[config.mk]
export PLATFORM = asap7
export DESIGN_NAME = mux_bist
export DESIGN_NICKNAME = d
export VERILOG_FILES = /design/src/rtl/mux_bist_pkg.sv /design/src/rtl/mux2_gate.sv /design/src/rtl/mux_bist.sv
export SDC_FILE = /design/constraint.sdc
export NUM_CORES = 1
export LEC_CHECK = 0
export ABC_AREA = 0
export BUFFER_PORTS_ARGS = -buffer_cell BUFx2_ASAP7_75t_R
export CAP_MARGIN = 20
export CORE_ASPECT_RATIO = 0.7
export CORE_UTILIZATION = 63
export CORNER = TC
export CTS_CLUSTER_SIZE = 40
export DETAILED_ROUTE_END_ITERATION = 10
export PLACE_DENSITY = 0.92
export SYNTH_ARGS = -nofsm -noshare
export SYNTH_HDL_FRONTEND = slang
export SYNTH_SLANG_ARGS = --single-unit
[constraint.sdc]
# times in ps, capacitances in fF
create_clock -name clk -period 770 [get_ports clk]
set_input_delay 115.5 -clock clk [delete_from_list [all_inputs] [get_ports clk]]
set_output_delay 115.5 -clock clk [all_outputs]
set_load 1 [all_outputs]
[src/rtl/mux_bist_pkg.sv]
`default_nettype none
// ============================================================================
//  Module      : mux_bist_pkg
//  Description : Shared types, constants and the data-pattern generator for
//                the mux built-in self-test engine.
//  Revision    : 1.0 - initial release
// ============================================================================
package mux_bist_pkg;

    // Width of the mismatch counter.
    localparam int ERRW = 16;

    // Engine states.
    typedef enum logic [1:0] {
        IDLE  = 2'd0,
        APPLY = 2'd1,
        CHECK = 2'd2,
        DONE  = 2'd3
    } state_t;

    // (pat*(2*idx+1) + idx) mod 2^width, computed at 32 bits then masked.
    // The caller truncates the result to its own data width.
    function automatic logic [31:0] pattern_word(input int unsigned pat,
                                                 input int unsigned idx,
                                                 input int unsigned width);
        logic [31:0] full;
        logic [31:0] mask;
        full = 32'(pat * (2 * idx + 1) + idx);
        mask = (width >= 32) ? 32'hFFFF_FFFF : ((32'd1 << width) - 32'd1);
        return full & mask;
    endfunction

endpackage
`default_nettype wire

[src/rtl/mux2_gate.sv]
`default_nettype none
// ============================================================================
//  Module      : mux2_gate
//  Description : W-bit 2:1 multiplexer built from not/and/or primitives.
//                z = s ? b : a
//  Revision    : 1.0 - initial release
// ============================================================================
module mux2_gate #(
    parameter int WIDTH = 1
) (
    input  logic [WIDTH-1:0] a,
    input  logic [WIDTH-1:0] b,
    input  logic             s,
    output wire  [WIDTH-1:0] z
);

    wire w_s_n;

    not u_not_s (w_s_n, s);

    // One and-or pair per data bit; the inverted select is shared.
    for (genvar k = 0; k < WIDTH; k++) begin : g_bit
        wire w_a_term;
        wire w_b_term;
        and u_and_a (w_a_term, a[k], w_s_n);
        and u_and_b (w_b_term, b[k], s);
        or  u_or_z  (z[k], w_a_term, w_b_term);
    end

endmodule
`default_nettype wire

[src/rtl/mux_bist.sv]
`default_nettype none
// ============================================================================
//  Module      : mux_bist
//  Description : N-channel W-bit gate-level mux tree with a clocked
//                self-test engine that sweeps every select value against a
//                set of deterministic data patterns and reports the result.
//  Revision    : 1.0 - initial release
// ============================================================================
module mux_bist
    import mux_bist_pkg::*;
#(
    parameter int  WIDTH    = 4,
    parameter int  CHANNELS = 4,
    parameter int  PATTERNS = 16,
    localparam int SELW     = $clog2(CHANNELS),
    localparam int PATW     = $clog2(PATTERNS)
) (
    input  logic            clk,
    input  logic            rst_n,
    input  logic            start,
    input  logic            fault_inj,
    output logic            busy,
    output logic            done,
    output logic            pass,
    output logic [ERRW-1:0] err_count,
    output logic            fail_valid,
    output logic [SELW-1:0] first_fail_sel,
    output logic [PATW-1:0] first_fail_pat
);

    state_t           r_state;
    state_t           w_state_next;
    logic [SELW-1:0]  r_sel;
    logic [PATW-1:0]  r_pat;
    logic [WIDTH-1:0] r_mux_q;
    logic [ERRW-1:0]  r_err_count;
    logic             r_fail_valid;
    logic [SELW-1:0]  r_first_sel;
    logic [PATW-1:0]  r_first_pat;
    logic             r_busy;
    logic             r_done;

    logic [WIDTH-1:0] w_data [CHANNELS];
    logic [WIDTH-1:0] w_mux_out;
    logic [WIDTH-1:0] w_expected;
    logic [WIDTH-1:0] w_observed;
    logic             w_mismatch;
    logic             w_last_vec;
    logic             w_launch;

    // Channel stimulus for the current pattern index.
    always_comb begin
        for (int i = 0; i < CHANNELS; i++) begin
            w_data[i] = WIDTH'(pattern_word(32'(r_pat), i, WIDTH));
        end
    end

    // Mux tree: level 0 is the root, level SELW-1 reads the channel data.
    // Level l has 2^l nodes and is steered by sel bit SELW-1-l, so sel's
    // LSB picks between adjacent channels at the leaves.
    for (genvar l = 0; l < SELW; l++) begin : g_lvl
        wire [WIDTH-1:0] w_out [2**l];
        for (genvar j = 0; j < 2**l; j++) begin : g_node
            if (l == SELW - 1) begin : g_leaf
                mux2_gate #(.WIDTH(WIDTH)) u_mux (
                    .a (w_data[2*j]),
                    .b (w_data[2*j+1]),
                    .s (r_sel[SELW-1-l]),
                    .z (w_out[j])
                );
            end else begin : g_inner
                mux2_gate #(.WIDTH(WIDTH)) u_mux (
                    .a (g_lvl[l+1].w_out[2*j]),
                    .b (g_lvl[l+1].w_out[2*j+1]),
                    .s (r_sel[SELW-1-l]),
                    .z (w_out[j])
                );
            end
        end
    end

    assign w_mux_out = g_lvl[0].w_out[0];

    // Reference value computed directly from the indices, not via the tree.
    assign w_expected = WIDTH'(pattern_word(32'(r_pat), 32'(r_sel), WIDTH));
    assign w_observed = r_mux_q ^ WIDTH'(fault_inj);
    assign w_mismatch = (w_observed != w_expected);
    assign w_last_vec = (&r_sel) && (&r_pat);
    assign w_launch   = ((r_state == IDLE) || (r_state == DONE)) && start;

    // State register plus registered status flags decoded from next state.
    always_ff @(posedge clk) begin
        if (!rst_n) begin
            r_state <= IDLE;
            r_busy  <= 1'b0;
            r_done  <= 1'b0;
        end else begin
            r_state <= w_state_next;
            r_busy  <= (w_state_next == APPLY) || (w_state_next == CHECK);
            r_done  <= (w_state_next == DONE);
        end
    end

    // Next-state logic; start is only honoured in IDLE and DONE.
    always_comb begin
        w_state_next = r_state;
        case (r_state)
            IDLE:    if (start) w_state_next = APPLY;
            APPLY:   w_state_next = CHECK;
            CHECK:   w_state_next = w_last_vec ? DONE : APPLY;
            DONE:    if (start) w_state_next = APPLY;
            default: w_state_next = IDLE;
        endcase
    end

    // Sweep indices, captured mux output, mismatch counter and first-fail log.
    always_ff @(posedge clk) begin
        if (!rst_n) begin
            r_sel        <= '0;
            r_pat        <= '0;
            r_mux_q      <= '0;
            r_err_count  <= '0;
            r_fail_valid <= 1'b0;
            r_first_sel  <= '0;
            r_first_pat  <= '0;
        end else begin
            if (w_launch) begin
                r_sel        <= '0;
                r_pat        <= '0;
                r_err_count  <= '0;
                r_fail_valid <= 1'b0;
                r_first_sel  <= '0;
                r_first_pat  <= '0;
            end
            if (r_state == APPLY) begin
                r_mux_q <= w_mux_out;
            end
            if (r_state == CHECK) begin
                if (w_mismatch) begin
                    if (r_err_count != '1) begin
                        r_err_count <= r_err_count + 1'b1;
                    end
                    if (!r_fail_valid) begin
                        r_fail_valid <= 1'b1;
                        r_first_sel  <= r_sel;
                        r_first_pat  <= r_pat;
                    end
                end
                if (!w_last_vec) begin
                    r_pat <= r_pat + 1'b1;
                    if (&r_pat) begin
                        r_sel <= r_sel + 1'b1;
                    end
                end
            end
        end
    end

    assign busy           = r_busy;
    assign done           = r_done;
    assign pass           = r_done && (r_err_count == '0);
    assign err_count      = r_err_count;
    assign fail_valid     = r_fail_valid;
    assign first_fail_sel = r_first_sel;
    assign first_fail_pat = r_first_pat;

endmodule
`default_nettype wire

After elaboration in Yosys (flattened, before gate mapping):

Cells that the tools add are included.

* word-level logic and storage cells: 105
* output and inout port bits: 26
* bits in registers: 37

* muxes and demuxes: 26
* reductions and logical operators: 10
* equal/unequal tests: 8
* multipliers: 4
* bitwise gates (word level): 39
* add/subtract/negate cells: 8

Operators by type and width (number)
* 16-bit 2-to-1 mux: 4
* 4-bit 2-to-1 mux: 7
* 1-bit bitwise AND: 24
* 2-bit 2-to-1 mux: 10
* 16-bit by 1-bit adder with 16-bit output (second input constant): 1
* 16-bit zero test: 1
* 16-bit != test (second input constant): 1
* 1-bit OR: 12
* 4-bit by 1-bit adder with 4-bit output (second input constant): 2
* 4-bit by 2-bit adder with 4-bit output (second input constant): 2
* 2-bit == test (second input constant): 4
* 4-bit by 3-bit multiplier with 4-bit output (second input constant): 2
* 2-bit case mux with 3 select lines: 1
* 3-bit by 1-bit adder with 4-bit output (second input constant): 1
* 4-bit by 2-bit adder with 4-bit output: 1
* 2-bit by 1-bit == test with 1-bit output (second input constant): 2
* 4-bit by 2-bit multiplier with 4-bit output (second input constant): 1
* 4-bit by 4-bit multiplier with 4-bit output: 1
* 1-bit 2-to-1 mux: 4
* 4-bit != test: 1
* 4-bit AND reduction: 1
* 4-bit by 1-bit XOR with 4-bit output: 1
* 1-bit logical AND: 3
* 2-bit by 1-bit adder with 2-bit output (second input constant): 1
* 5 further kinds: 7

Logic depth before layout (Yosys ltp):

Gate-level depths: netlist of the first run.

* depth after elaboration: 7
* gate-level depth with buffers: 14

By module:

A second synthesis of the first run with hierarchy kept.

* cell total of the unflattened synthesis: 308
* area, all modules: 35.940 µm²

By module, submodules not included
* mux_bist: instances 1, cells an instance 281, area an instance 33.534 µm², seq. area each 10.789 µm²
* mux2_gate: instances 3, cells an instance 9, area an instance 0.802 µm², seq. area each 0.000 µm²

Worst setup path after synthesis of the first run:

No wires, ideal clock.

* path type: reg-to-reg
* start: reg r_sel[0]
* end: reg r_err_count[13], in the netlist err_count[13]
* arrival time: 451.3 ps
* path slack: 298.4 ps
* library setup time: 20.3 ps
* clock period less this slack: 471.6 ps
* stages on the path, launching flop included: 15
* cells stage by stage: DFFHQNx1 -> BUFx2 -> OR2x2 -> XOR2x2 -> XOR2x2 -> FAx1 -> XNOR2x2 -> XNOR2x1 -> XOR2x2 -> AND4x1 -> AOI211x1 -> NAND2x1 -> BUFx2 -> AO21x1 -> AND3x1

* word-level cells in the longest chain between the ends: 6

Ends and longest elaborated chain
* start, declared: RTL line mux_bist.sv:33 `logic [SELW-1:0] r_sel;`
* start signal, assigned: RTL line mux_bist.sv:152 `r_sel <= r_sel + 1'b1;`
* 3-bit by 1-bit adder with 4-bit output: RTL line mux_bist_pkg.sv:28 `full = 32'(pat * (2 * idx + 1) + idx);`
* 4-bit by 4-bit multiplier with 4-bit output: RTL line mux_bist_pkg.sv:28
* 4-bit by 2-bit adder with 4-bit output (*): RTL line mux_bist_pkg.sv:28
* 4-bit != test (*): RTL line mux_bist.sv:87 `assign w_mismatch = (w_observed != w_expected);`
* 16-bit 2-to-1 mux (*): RTL line mux_bist.sv:139 `if (w_mismatch) begin`
* 16-bit 2-to-1 mux (*): RTL line mux_bist.sv:138 `if (r_state == CHECK) begin`
* end signal, assigned: RTL line mux_bist.sv:141 `r_err_count <= r_err_count + 1'b1;`
* end, declared: RTL line mux_bist.sv:36 `logic [ERRW-1:0] r_err_count;`

Mark *: on every way between the ends. The rest lies on a longest branch, timed or not.
A chain may end at the register's enable or synchronous reset.

Worst setup path after layout of the first run:

* start: reg r_pat[0]
* end: reg r_err_count[7], in the netlist err_count[7]

* word-level cells in the longest chain between the ends: 5

Ends and longest elaborated chain
* start, declared: RTL line mux_bist.sv:34 `logic [PATW-1:0] r_pat;`
* start signal, assigned: RTL line mux_bist.sv:150 `r_pat <= r_pat + 1'b1;`
* 4-bit by 4-bit multiplier with 4-bit output: RTL line mux_bist_pkg.sv:28
* 4-bit by 2-bit adder with 4-bit output: RTL line mux_bist_pkg.sv:28
* 4-bit != test: RTL line mux_bist.sv:87
* 16-bit 2-to-1 mux: RTL line mux_bist.sv:139
* 16-bit 2-to-1 mux: RTL line mux_bist.sv:138

No other way between the ends.

==> qor.csv, run 1 <==
stage,metric,value,unit
run_status,status,completed,
pwr,Leak,36.2,nW
critical_path,Arrival @ worst endpoint,588,ps
yosys,sequential area share after synthesis,32.4,%
global_route,global-route wire length before repair,951,um
yosys,Netlist cell types,31,
finish,n_diodes,0,
floorplanning,Die Y,8.08,um
critical_path,Critical Path RT,819,ps
placement,placed cell count,337,
finish,count of non-filler cells in the finished layout,345,
cts,postcts setup bufs,0,
placement,post-DP HPWL,433,um
route,wire per inst,1.68,um
floorplanning,core footprint,51.3,sq um
cts,clock-pin slew on the worst setup and hold paths,36,ps
timing,post-route minimum period,538,ps
global_route,number of global-route vias before repair,2151,
critical_path,Critical Path Start,r_pat[0],
critical_path,Reg-to-Reg Start,r_pat[0],
cts,Max clock buf depth,2,
floorplanning,chip width,10.7,um
cts,H-tree Lvls,2,
critical_path,CP max FO,22,
yosys,Syn Nets,284,
timing,Final Hold Vio Count,0,
finish,FILL cells,263,
cts,number of buffers created by CTS,5,
timing,Slew HR,52.2,%
critical_path,crit path launch type,flip-flop,
critical_path,crit path kind,reg2reg,
yosys,#FFs+latches synth,37,
yosys,top cell type's share of synthesized area,32.4,%
timing,RSZ-0062 raised after global routing,no,
flow_run,maxcap violations,0,
finish,Nets,305,
floorplanning,Die Area,86.3,sq um
cts,Post-CTS Resized,0,
placement,# port buffers,29,
timing,fin. max-slew vios,0,
yosys,asr flop ratio synth,0,%
floorplanning,Rows,22,
yosys,biggest area consumer among synthesized cells,DFFHQNx1,
global_route,GRT Util Overall,8.50,%
yosys,synthesized area,33.3,sq um
cts,Sink Count,37,
timing,endpoints failing setup,0,
yosys,YS warnings,1,
critical_path,endpoint class of the critical path,flip-flop,
global_route,largest net degree at the start of global routing,40,
yosys,syn_area_per_cell,0.119,sq um
route,DRT iter0 DRCs,64,
timing,clk_skew,5.55,ps
timing,Max Clock Freq,1860,MHz
worst_hold_path,worst min-delay path startpoint,r_mux_q[1],
timing,fin crit share,69.9,%
route,vias per cell,7.15,
floorplanning,io pins,30,
yosys,top area cells in the synthesized netlist,"DFFHQNx1 32%, OA21x2 6.1%, AO21x1 5.8%",
route,drt pass-1 iters,2,
placement,DP Area,35.5,sq um
pwr,VDD IR-drop max,1.17,mV
route,antenna-violating nets left,0,
timing,Slew @ Worst Pin,153,ps
floorplanning,starting density of the core,64.8,%
yosys,synth cell count leaders,"38 x INVx1, 37 x DFFHQNx1, 22 x AO21x1, 22 x NOR2x1, 20 x OA21x2",
route,DRC,0,
finish,Area growth syn-to-layout,8.50,%
yosys,synthesized instance count,279,
timing,setup tns final,0,ps
pwr,PwrDens,2770,nW/um^2
global_route,total global routing overflow,0,
worst_hold_path,Tightest Hold Check Type,reg2reg,
cts,cts hold-fix bufs,0,
yosys,"Top FF cell, synth",DFFHQNx1,
yosys,"count leader, synth",INVx1,
route,total number of vias,2466,
cts,Root Buffer Master,BUFx2,
cts,Clock Latency Late Sink,54,ps
finish,Finished Cell Area,36.1,sq um
finish,share of cells above drive strength 1,33.6,%
placement,RePlAce Congestion,0.532,
cts,CTS tree,built,
route,Total Routed Length,581,um
[final timing paths]
check	endpoint	slack, ps	depth (start not counted)
max	err_count[7]	232	12
min reg2reg	r_mux_q[1]	61	1
max reg2reg	err_count[7]	232	12
min	r_mux_q[1]	61	1
[routing by layer]
layer | global-route usage [%] | vias to the layer above | routed length, um
M7 | 0 | - | 0
M6 | 0 | 0 | 0
M5 | 2.54 | 0 | 15
M4 | 3.30 | 21 | 78
M3 | 14.3 | 173 | 248
M2 | 21.8 | 1288 | 237
M1 | - | 984 | -
[power by group]
| group | internal, mW | switching, mW | leakage [nW] |
|---|---|---|---|
| clock network | 0.0108 | 0.0194 | 0.622 |
| logic | 0.00438 | 0.00629 | 27.5 |
| registers | 0.0578 | 0.00130 | 8.14 |
[placed cells by master (no fill, tap or decap)]
| cell type | synthesis | final |
|---|---|---|
| AO21x1 | 22 | 22 |
| OR3x2 | 1 | 1 |
| AND3x1 | 17 | 17 |
| AOI221x1 | 1 | 1 |
| BUFx2 | 10 | 35 |
| OR3x1 | 16 | 16 |
| AO32x1 | 1 | 1 |
| FAx1 | 1 | 1 |
| NAND2x1 | 6 | 6 |
| OR5x1 | 3 | 3 |
| DFFHQNx1 | 37 | 37 |
| MAJx2 | 1 | 1 |
| AND2x2 | 17 | 17 |
| AND4x1 | 14 | 14 |
| XOR2x2 | 4 | 4 |
| XNOR2x2 | 9 | 9 |
| OAI21x1 | 3 | 3 |
| BUFx4f | 1 | 1 |
| OAI22x1 | 1 | 1 |
| OR4x1 | 5 | 5 |
| OR2x2 | 7 | 7 |
| AO221x1 | 1 | 1 |
| AOI211x1 | 5 | 5 |
| XNOR2x1 | 3 | 3 |
| INVx3 | 0 | 1 |
| AND5x1 | 2 | 2 |
| OA211x2 | 5 | 5 |
| INVx1 | 38 | 38 |
| AOI21x1 | 2 | 2 |
| NOR2x1 | 22 | 22 |
| OA21x2 | 20 | 20 |
[area by class of cell]
type / instances / area, sq um / share of cell area [%]
multi-input combinational: 189 / 19.6 / 54.4
tap: 44 / 1.28 / 3.55
inverter: 38 / 1.66 / 4.60
clock inverter: 1 / 0.0729 / 0.202
timing repair buffer: 29 / 2.11 / 5.86
sequential: 37 / 10.8 / 29.9
clock buffer: 7 / 0.554 / 1.53
[critical path, stage by stage, from the launching register on]
cell	delay, ps
DFFHQNx1	85
OR2x2	38
XOR2x2	35
XOR2x2	29
FAx1	24
XNOR2x2	42
XNOR2x1	24
XOR2x2	40
AND4x1	34
AOI211x1	19
NAND2x1	84
AND5x1	60
AOI211x1	13
[through the flow]
step | utilization [%] | total power [mW] | hold WS [ps] | setup slack [ps]
after floorplan | - | 0.0712 | 58.7 | 298
after global placement | 69.1 | 0.0722 | 60.5 | 249
after detailed placement | 69.1 | 0.0724 | 61.8 | 241
after CTS | 70.3 | 0.100 | 61.6 | 238
after global routing | 70.3 | 0.102 | 63.6 | 220
final | 70.3 | 0.100 | 61.0 | 232
[state kept, by name, summed over array words and instances (netlist names)]
| register | flops |
|---|---|
| busy | 1 |
| done | 1 |
| err_count | 16 |
| fail_valid | 1 |
| first_fail_pat | 4 |
| first_fail_sel | 2 |
| r_mux_q | 4 |
| r_pat | 4 |
| r_sel | 2 |
| r_state | 2 |
[kinds of logic (layout without fill, tap and decap cells)]
| family | Yosys count | after routing | share of synthesized area [%] |
|---|---|---|---|
| fa+ha+maj | 2 | 2 | 1.01 |
| xor+xnor | 16 | 16 | 7.84 |
| flops | 37 | 37 | 32.4 |
| simple gates | 110 | 110 | 30.2 |
| buf+inv | 53 | 75 | 8.59 |
| compound gates | 61 | 61 | 19.9 |
Note: power is estimated with default switching activity, not from simulation.
==> inputs of run 2 (changes only) <==
--- a/config.mk
+++ b/config.mk
@@ -5,15 +5,15 @@
 export SDC_FILE = /design/constraint.sdc
 export NUM_CORES = 1
 export LEC_CHECK = 0
-export ABC_AREA = 0
+export ABC_AREA = 1
 export BUFFER_PORTS_ARGS = -buffer_cell BUFx2_ASAP7_75t_R
 export CAP_MARGIN = 20
 export CORE_ASPECT_RATIO = 0.7
-export CORE_UTILIZATION = 63
+export CORE_UTILIZATION = 54
 export CORNER = TC
 export CTS_CLUSTER_SIZE = 40
 export DETAILED_ROUTE_END_ITERATION = 10
-export PLACE_DENSITY = 0.92
+export PLACE_DENSITY = 0.84
 export SYNTH_ARGS = -nofsm -noshare
 export SYNTH_HDL_FRONTEND = slang
 export SYNTH_SLANG_ARGS = --single-unit
==> constraint.sdc (replaced) <==
# times in ps, capacitances in fF
create_clock -name clk -period 450 [get_ports clk]
set_input_delay 67.5 -clock clk [delete_from_list [all_inputs] [get_ports clk]]
set_output_delay 67.5 -clock clk [all_outputs]
set_load 1 [all_outputs]
==> run 2 against run 1 <==
Against the previous run:
- synthesized cell count is 9.0% higher
- die area increased by 25%
- wire length rose by 11%
- total power increased by 89%
- combinational power up 140%
- worst setup slack worse by 220 ps
- critical path depth grew 1
- sequential cell count unchanged
- clock power grew 100%
- non-clock buffer count increased by 9
- design area grew 15%
==> qor.csv, run 2 <==
stage,metric,value,unit,change
timing,final hold slack,34.3,ps,-26.7 ps
cts,Root Buffer Master,BUFx2,,
timing,Max Clock Freq,2260,MHz,+22%
timing,Slew @ Worst Pin,91.3,ps,-61.6 ps
placement,dpl ws,22.5,ps,-219 ps
floorplanning,io pins,30,,unchanged
finish,Area growth syn-to-layout,10.0,%,
cts,Clock Latency Late Sink,54,ps,about the same
critical_path,crit path kind,reg2reg,,
global_route,GRT Util Overall,7.77,%,-0.73 points
route,Total Routed Length,644,um,+11%
finish,FILL cells,373,,+42%
cts,clock-pin slew on the worst setup and hold paths,34,ps,about the same
critical_path,Worst Setup EP,err_count[2],,
critical_path,Stages on worst setup path,13,,+1
finish,n_diodes,0,,unchanged
pwr,PwrDens,4540,nW/um^2,+64%
timing,fin crit share,98.4,%,+28 points
critical_path,Slowest cell on crit path,DFFHQNx1,,
placement,RePlAce Congestion,0.552,,+3.6%
flow_run,maxcap violations,0,,unchanged
global_route,total global routing overflow,0,,unchanged
yosys,asr flop ratio synth,0,%,unchanged
global_route,global-route wire length before repair,1.07,mm,+12%
pwr,VDD IR-drop max,3.06,mV,+160%
yosys,biggest area consumer among synthesized cells,DFFHQNx1,,
placement,post-DP HPWL,501,um,+16%
cts,H-tree Lvls,2,,unchanged
placement,DP Area,40.6,sq um,+14%
global_route,number of global-route vias before repair,2283,,+6.1%
cts,CTS tree,built,,
finish,highest-count cells in the layout ignoring fill and taps,"37 x INVx1, 37 x DFFHQNx1, 34 x BUFx2, 33 x NAND2x1, 19 x NOR2x1",,
timing,Slew HR,71.5,%,+19 points
cts,number of buffers created by CTS,5,,unchanged
timing,final worst setup slack,7.18,ps,-224 ps
yosys,Syn Nets,309,,+8.8%
pwr,Leak,42.9,nW,+19%
critical_path,R2R cell count,13,,+1
floorplanning,Die Area,108,sq um,+25%
global_route,largest net degree at the start of global routing,31,,-23%
yosys,Netlist cell types,38,,+23%
yosys,top cell type's share of synthesized area,28.5,%,-3.9 points
critical_path,Critical Path Max Stage Delay,70,ps,-15 ps
cts,Max clock buf depth,2,,unchanged
timing,fin. max-slew vios,0,,unchanged
run_status,status,completed,,
yosys,sequential area share after synthesis,28.5,%,-3.9 points
timing,endpoints failing setup,0,,unchanged
timing,clk_skew,4.79,ps,-0.767 ps
route,drt pass-1 iters,2,,unchanged
yosys,synth cell count leaders,"37 x DFFHQNx1, 37 x INVx1, 33 x NAND2x1",,
critical_path,Arrival @ worst endpoint,483,ps,-105 ps
floorplanning,Die Y,9.00,um,+11%
critical_path,cell mode on critical path,XOR2x1,,
critical_path,Reg-to-Reg Start,r_pat[0],,
finish,Largest register FFs,16,,unchanged
yosys,"Top FF cell, synth",DFFHQNx1,,
yosys,YS warnings,1,,unchanged
floorplanning,starting density of the core,56.3,%,-8.5 points
route,vias per cell,6.61,,-7.5%
critical_path,endpoint class of the critical path,flip-flop,,
route,DRC,0,,unchanged
critical_path,CP max FO,30,,+36%
yosys,synthesized area,37.8,sq um,+14%
critical_path,Reg2Reg Capture Point,err_count[2],,
floorplanning,chip width,12.0,um,+12%
yosys,syn_area_per_cell,0.124,sq um,+4.2%
critical_path,Critical Path Start,r_pat[0],,
critical_path,crit path launch type,flip-flop,,
finish,Nets,341,,+12%
route,total number of vias,2559,,+3.8%
route,wire per inst,1.66,um,-1.2%
finish,multi-input logic area,23.2,sq um,+18%
yosys,#FFs+latches synth,37,,unchanged
yosys,top area cells in the synthesized netlist,"DFFHQNx1 29%, NAND2x1 7.6%, AOI21x1 5.6%",,
finish,FF+latch area,10.8,sq um,unchanged
floorplanning,core footprint,67.1,sq um,+31%
critical_path,Buf/Inv on CP,2,,+2
timing,post-route minimum period,443,ps,-95.7 ps
critical_path,R2R setup slack,7,ps,-224 ps
critical_path,worst-path cell chain,NOR2x1 -> XOR2x2 -> XOR2x2 -> FAx1 -> XOR2x1 -> XOR2x1 -> XOR2x1 -> OAI21x1 -> OAI21x1 -> BUFx8 -> INVx13 -> NAND2x2 -> AOI21x1,,
worst_hold_path,Tightest Hold Check Type,in2reg,,
timing,Final Hold Vio Count,0,,unchanged
floorplanning,Rows,25,,+14%
placement,# port buffers,29,,unchanged
route,antenna-violating nets left,0,,unchanged
route,DRT iter0 DRCs,70,,+9.4%
finish,Finished Cell Area,41.6,sq um,+15%
critical_path,Crit path max-delay family,XOR/XNOR gates,,
yosys,synthesized instance count,304,,+9.0%
cts,Sink Count,37,,unchanged
cts,cts hold-fix bufs,0,,unchanged
finish,share of cells above drive strength 1,35.3,%,+1.8 points
critical_path,Critical Path RT,490,ps,-329 ps
## run 2: cell count changes in the layout (fill, tap and decap cells not counted), sizes merged, moves of 7 or more
cell,before,now
XOR2,4,13
AOI21,2,18
OAI21,3,13
INV,39,47
XNOR2,12,1
NAND2,6,42
OA21,20,7
BUF,36,46
OR3,17,3
NOR3,0,7
AND4,14,4
## run 2: logic make-up after synthesis
group           after synthesis  synth area share [%]
buf+inv                      60                  10.1
compound gates               65                  18.7
fa+ha+maj                     2                 0.887
simple gates                126                  35.6
xor+xnor                     14                  6.13
flops                        37                  28.5
## run 2: worst min-delay path by stage
stage	from	depth (start not counted)	to	slack [ps]
after global routing	start	2	r_state[0]	30
after CTS	start	2	r_state[0]	32
final	start	2	r_state[0]	34
after floorplan	r_mux_q[0]	2	r_mux_q[0]	69
after global placement	r_mux_q[0]	2	r_mux_q[0]	71
after detailed placement	r_mux_q[1]	2	r_mux_q[1]	72
## run 2: power by group
group / switching [mW] / internal [mW] / total [mW]
combinational: 0.0161 / 0.0100 / 0.0261
sequential: 0.00164 / 0.0990 / 0.101
clock: 0.0333 / 0.0286 / 0.0619
## run 2: timing repair
item,CTS,global route
resized for setup,0,1
endpoints found under the setup margin,0,13
setup buffers,0,2
## run 2: per-stage QoR
step	power, mW	instances	util, %	TNS, ps
after global placement	0.131	377	60.5	0
after global routing	0.194	387	62.0	-0.415
after CTS	0.189	385	61.7	0
after detailed placement	0.131	377	60.5	0
after floorplan	0.128	304	-	0
final	0.189	387	62.0	0
## run 2: per-layer routing
metal | vias up | global-route usage [%] | wire length (um)
M1 | 1023 | - | -
M2 | 1348 | 20.3 | 287
M3 | 166 | 12.5 | 264
M4 | 22 | 3.03 | 74
M5 | 0 | 2.25 | 17
M6 | 0 | 0 | 0
M7 | - | 0 | 0
## run 2: cell type report
class,count,share of cell area (%)
repair buffers,38,7.19
multi-input cells,207,55.8
flip-flops and latches,37,25.9
clock buffers,8,1.93
inverters,47,5.68
well taps,50,3.51
==> inputs of run 3 (changes only) <==
--- a/config.mk
+++ b/config.mk
@@ -13,7 +13,7 @@
 export CORNER = TC
 export CTS_CLUSTER_SIZE = 40
 export DETAILED_ROUTE_END_ITERATION = 10
-export PLACE_DENSITY = 0.84
+export PLACE_DENSITY = 0.76
 export SYNTH_ARGS = -nofsm -noshare
 export SYNTH_HDL_FRONTEND = slang
 export SYNTH_SLANG_ARGS = --single-unit
==> run 3 against run 2 <==
Against the previous run:
- combinational power about the same
- sequential cell count unchanged
- total power decreased by 7.0%
- sequential share of layout area increased by 0.29 points
- critical path type unchanged
- critical endpoint is now err_count[12]
- largest cell class unchanged
==> qor.csv, run 3 (synthesis results as in run 2) <==
stage,metric,value,unit,change
run_status,status,completed,,
route,total number of vias,2556,,-0.12%
critical_path,Reg2Reg Capture Point,err_count[12],,
floorplanning,starting density of the core,56.3,%,unchanged
global_route,total global routing overflow,0,,unchanged
cts,Sink Count,37,,unchanged
timing,post-route minimum period,433,ps,-9.52 ps
timing,setup tns final,0,ps,unchanged
route,drt pass-1 iters,4,,+2
timing,endpoints failing setup,0,,unchanged
cts,CTS tree,built,,
route,DRC,0,,unchanged
finish,highest-count cells in the layout ignoring fill and taps,"37 x INVx1, 37 x DFFHQNx1, 35 x BUFx2, 33 x NAND2x1, 19 x NOR2x1",,
floorplanning,Die Area,108,sq um,unchanged
global_route,number of global-route vias before repair,2333,,+2.2%
critical_path,Critical Path RT,488,ps,about the same
placement,RePlAce Congestion,0.557,,+1.0%
worst_hold_path,Tightest Hold Check Type,in2reg,,
flow_run,maxcap violations,0,,unchanged
critical_path,Worst Setup EP,err_count[12],,
cts,Post-CTS Resized,0,,unchanged
critical_path,endpoint class of the critical path,flip-flop,,
finish,share of cells above drive strength 1,34.7,%,-0.58 points
cts,Clock Latency Late Sink,53,ps,-2 ps
route,DRT iter0 DRCs,36,,-49%
pwr,Leak,42.1,nW,-1.9%
critical_path,R2R setup slack,17,ps,+10 ps
finish,Area growth syn-to-layout,8.84,%,
cts,postcts setup bufs,0,,unchanged
global_route,GRT Util Overall,7.87,%,+0.095 points
cts,number of buffers created by CTS,5,,unchanged
cts,cts hold-fix bufs,0,,unchanged
timing,Slew @ Worst Pin,149,ps,+58.1 ps
pwr,PwrDens,4270,nW/um^2,-6.0%
critical_path,R2R cell count,13,,unchanged
timing,Max Clock Freq,2310,MHz,+2.2%
placement,post-DP HPWL,516,um,+3.1%
route,wire per inst,1.73,um,+3.9%
critical_path,Reg-to-Reg Start,r_pat[0],,
global_route,global-route wire length before repair,1.09,mm,+1.9%
finish,n_diodes,0,,unchanged
global_route,largest net degree at the start of global routing,31,,unchanged
timing,RSZ-0062 raised after global routing,no,,
finish,Finished Cell Area,41.1,sq um,-1.1%
floorplanning,io pins,30,,unchanged
route,Total Routed Length,664,um,+3.1%
timing,clk_skew,4.18,ps,-0.605 ps
critical_path,Critical Path Start,r_pat[0],,
critical_path,Arrival @ worst endpoint,472,ps,-11 ps
floorplanning,Rows,25,,unchanged
timing,final hold slack,36.9,ps,+2.57 ps
critical_path,crit path launch type,flip-flop,,
timing,fin. max-slew vios,0,,unchanged
route,antenna-violating nets left,0,,unchanged
critical_path,crit path kind,reg2reg,,
timing,Final Hold Vio Count,0,,unchanged
pwr,VDD IR-drop max,1.50,mV,-51%
placement,# port buffers,29,,unchanged
cts,H-tree Lvls,2,,unchanged
placement,DP Area,40.6,sq um,unchanged
finish,Largest register FFs,16,,unchanged
cts,clock-pin slew on the worst setup and hold paths,33,ps,-2 ps
route,vias per cell,6.66,,+0.66%
floorplanning,chip width,12.0,um,unchanged
floorplanning,core footprint,67.1,sq um,unchanged
cts,Max clock buf depth,2,,unchanged
timing,Slew HR,53.3,%,-18 points
timing,fin crit share,96.3,%,-2.1 points
critical_path,CP max FO,30,,unchanged
finish,Nets,339,,-0.59%
floorplanning,Die Y,9.00,um,unchanged
cts,Root Buffer Master,BUFx2,,
run 3: routing by layer:
| layer | vias to the layer above | global-route usage, % | part of all wire (%) | routed length, um |
|---|---|---|---|---|
| M7 | - | 0 | 0 | 0 |
| M6 | 0 | 0 | 0 | 0 |
| M5 | 0 | 1.77 | 2.1 | 14 |
| M4 | 21 | 2.81 | 10 | 67 |
| M3 | 145 | 13.7 | 43 | 286 |
| M2 | 1371 | 19.9 | 45 | 296 |
| M1 | 1019 | - | - | - |
run 3: critical path, cell delays in order (launching register included):
cell and delay, ps:
DFFHQNx1 71, NOR2x1 26, XOR2x2 31, XOR2x2 34, FAx1 22, XOR2x1 33, XOR2x1 33, XOR2x1 31
OAI21x1 18, OAI21x1 14, BUFx6f 37, INVx13 28, NAND2x2 12, AOI21x1 12
run 3: worst min-delay path by stage:
stage	start	to	slack [ps]	depth (start not counted)
floorplan	r_mux_q[0]	r_mux_q[0]	69	2
global placement	r_mux_q[0]	r_mux_q[0]	71	2
detailed placement	r_mux_q[0]	r_mux_q[0]	72	2
CTS	start	r_state[0]	36	2
global route	start	r_state[0]	33	2
finish	start	r_state[0]	37	2
run 3: final cells by class:
type | instances | area, sq um
Sequential cell | 37 | 10.8
Inverter | 47 | 2.36
Fill cell | 357 | 25.9
Multi-Input combinational cell | 207 | 23.2
Clock buffer | 7 | 0.554
Timing Repair Buffer | 36 | 2.78
Tap cell | 50 | 1.46
run 3: power by group:
part           switching (mW)  internal [mW]  total, mW
Sequential            0.00165         0.0990      0.101
Clock                  0.0312         0.0176     0.0487
Combinational          0.0162        0.00983     0.0260
Total                  0.0490          0.126      0.175
run 3: through the flow:
step	std cells	worst slack [ps]	util (%)	total power, mW
2_1_floorplan	304	40.9	-	0.128
6_report	384	16.7	61.3	0.175
3_5_place_dp	377	24.2	60.5	0.131
3_3_place_gp	377	31.2	60.5	0.131
4_1_cts	384	22.5	61.3	0.176
5_1_grt	384	0.616	61.3	0.180
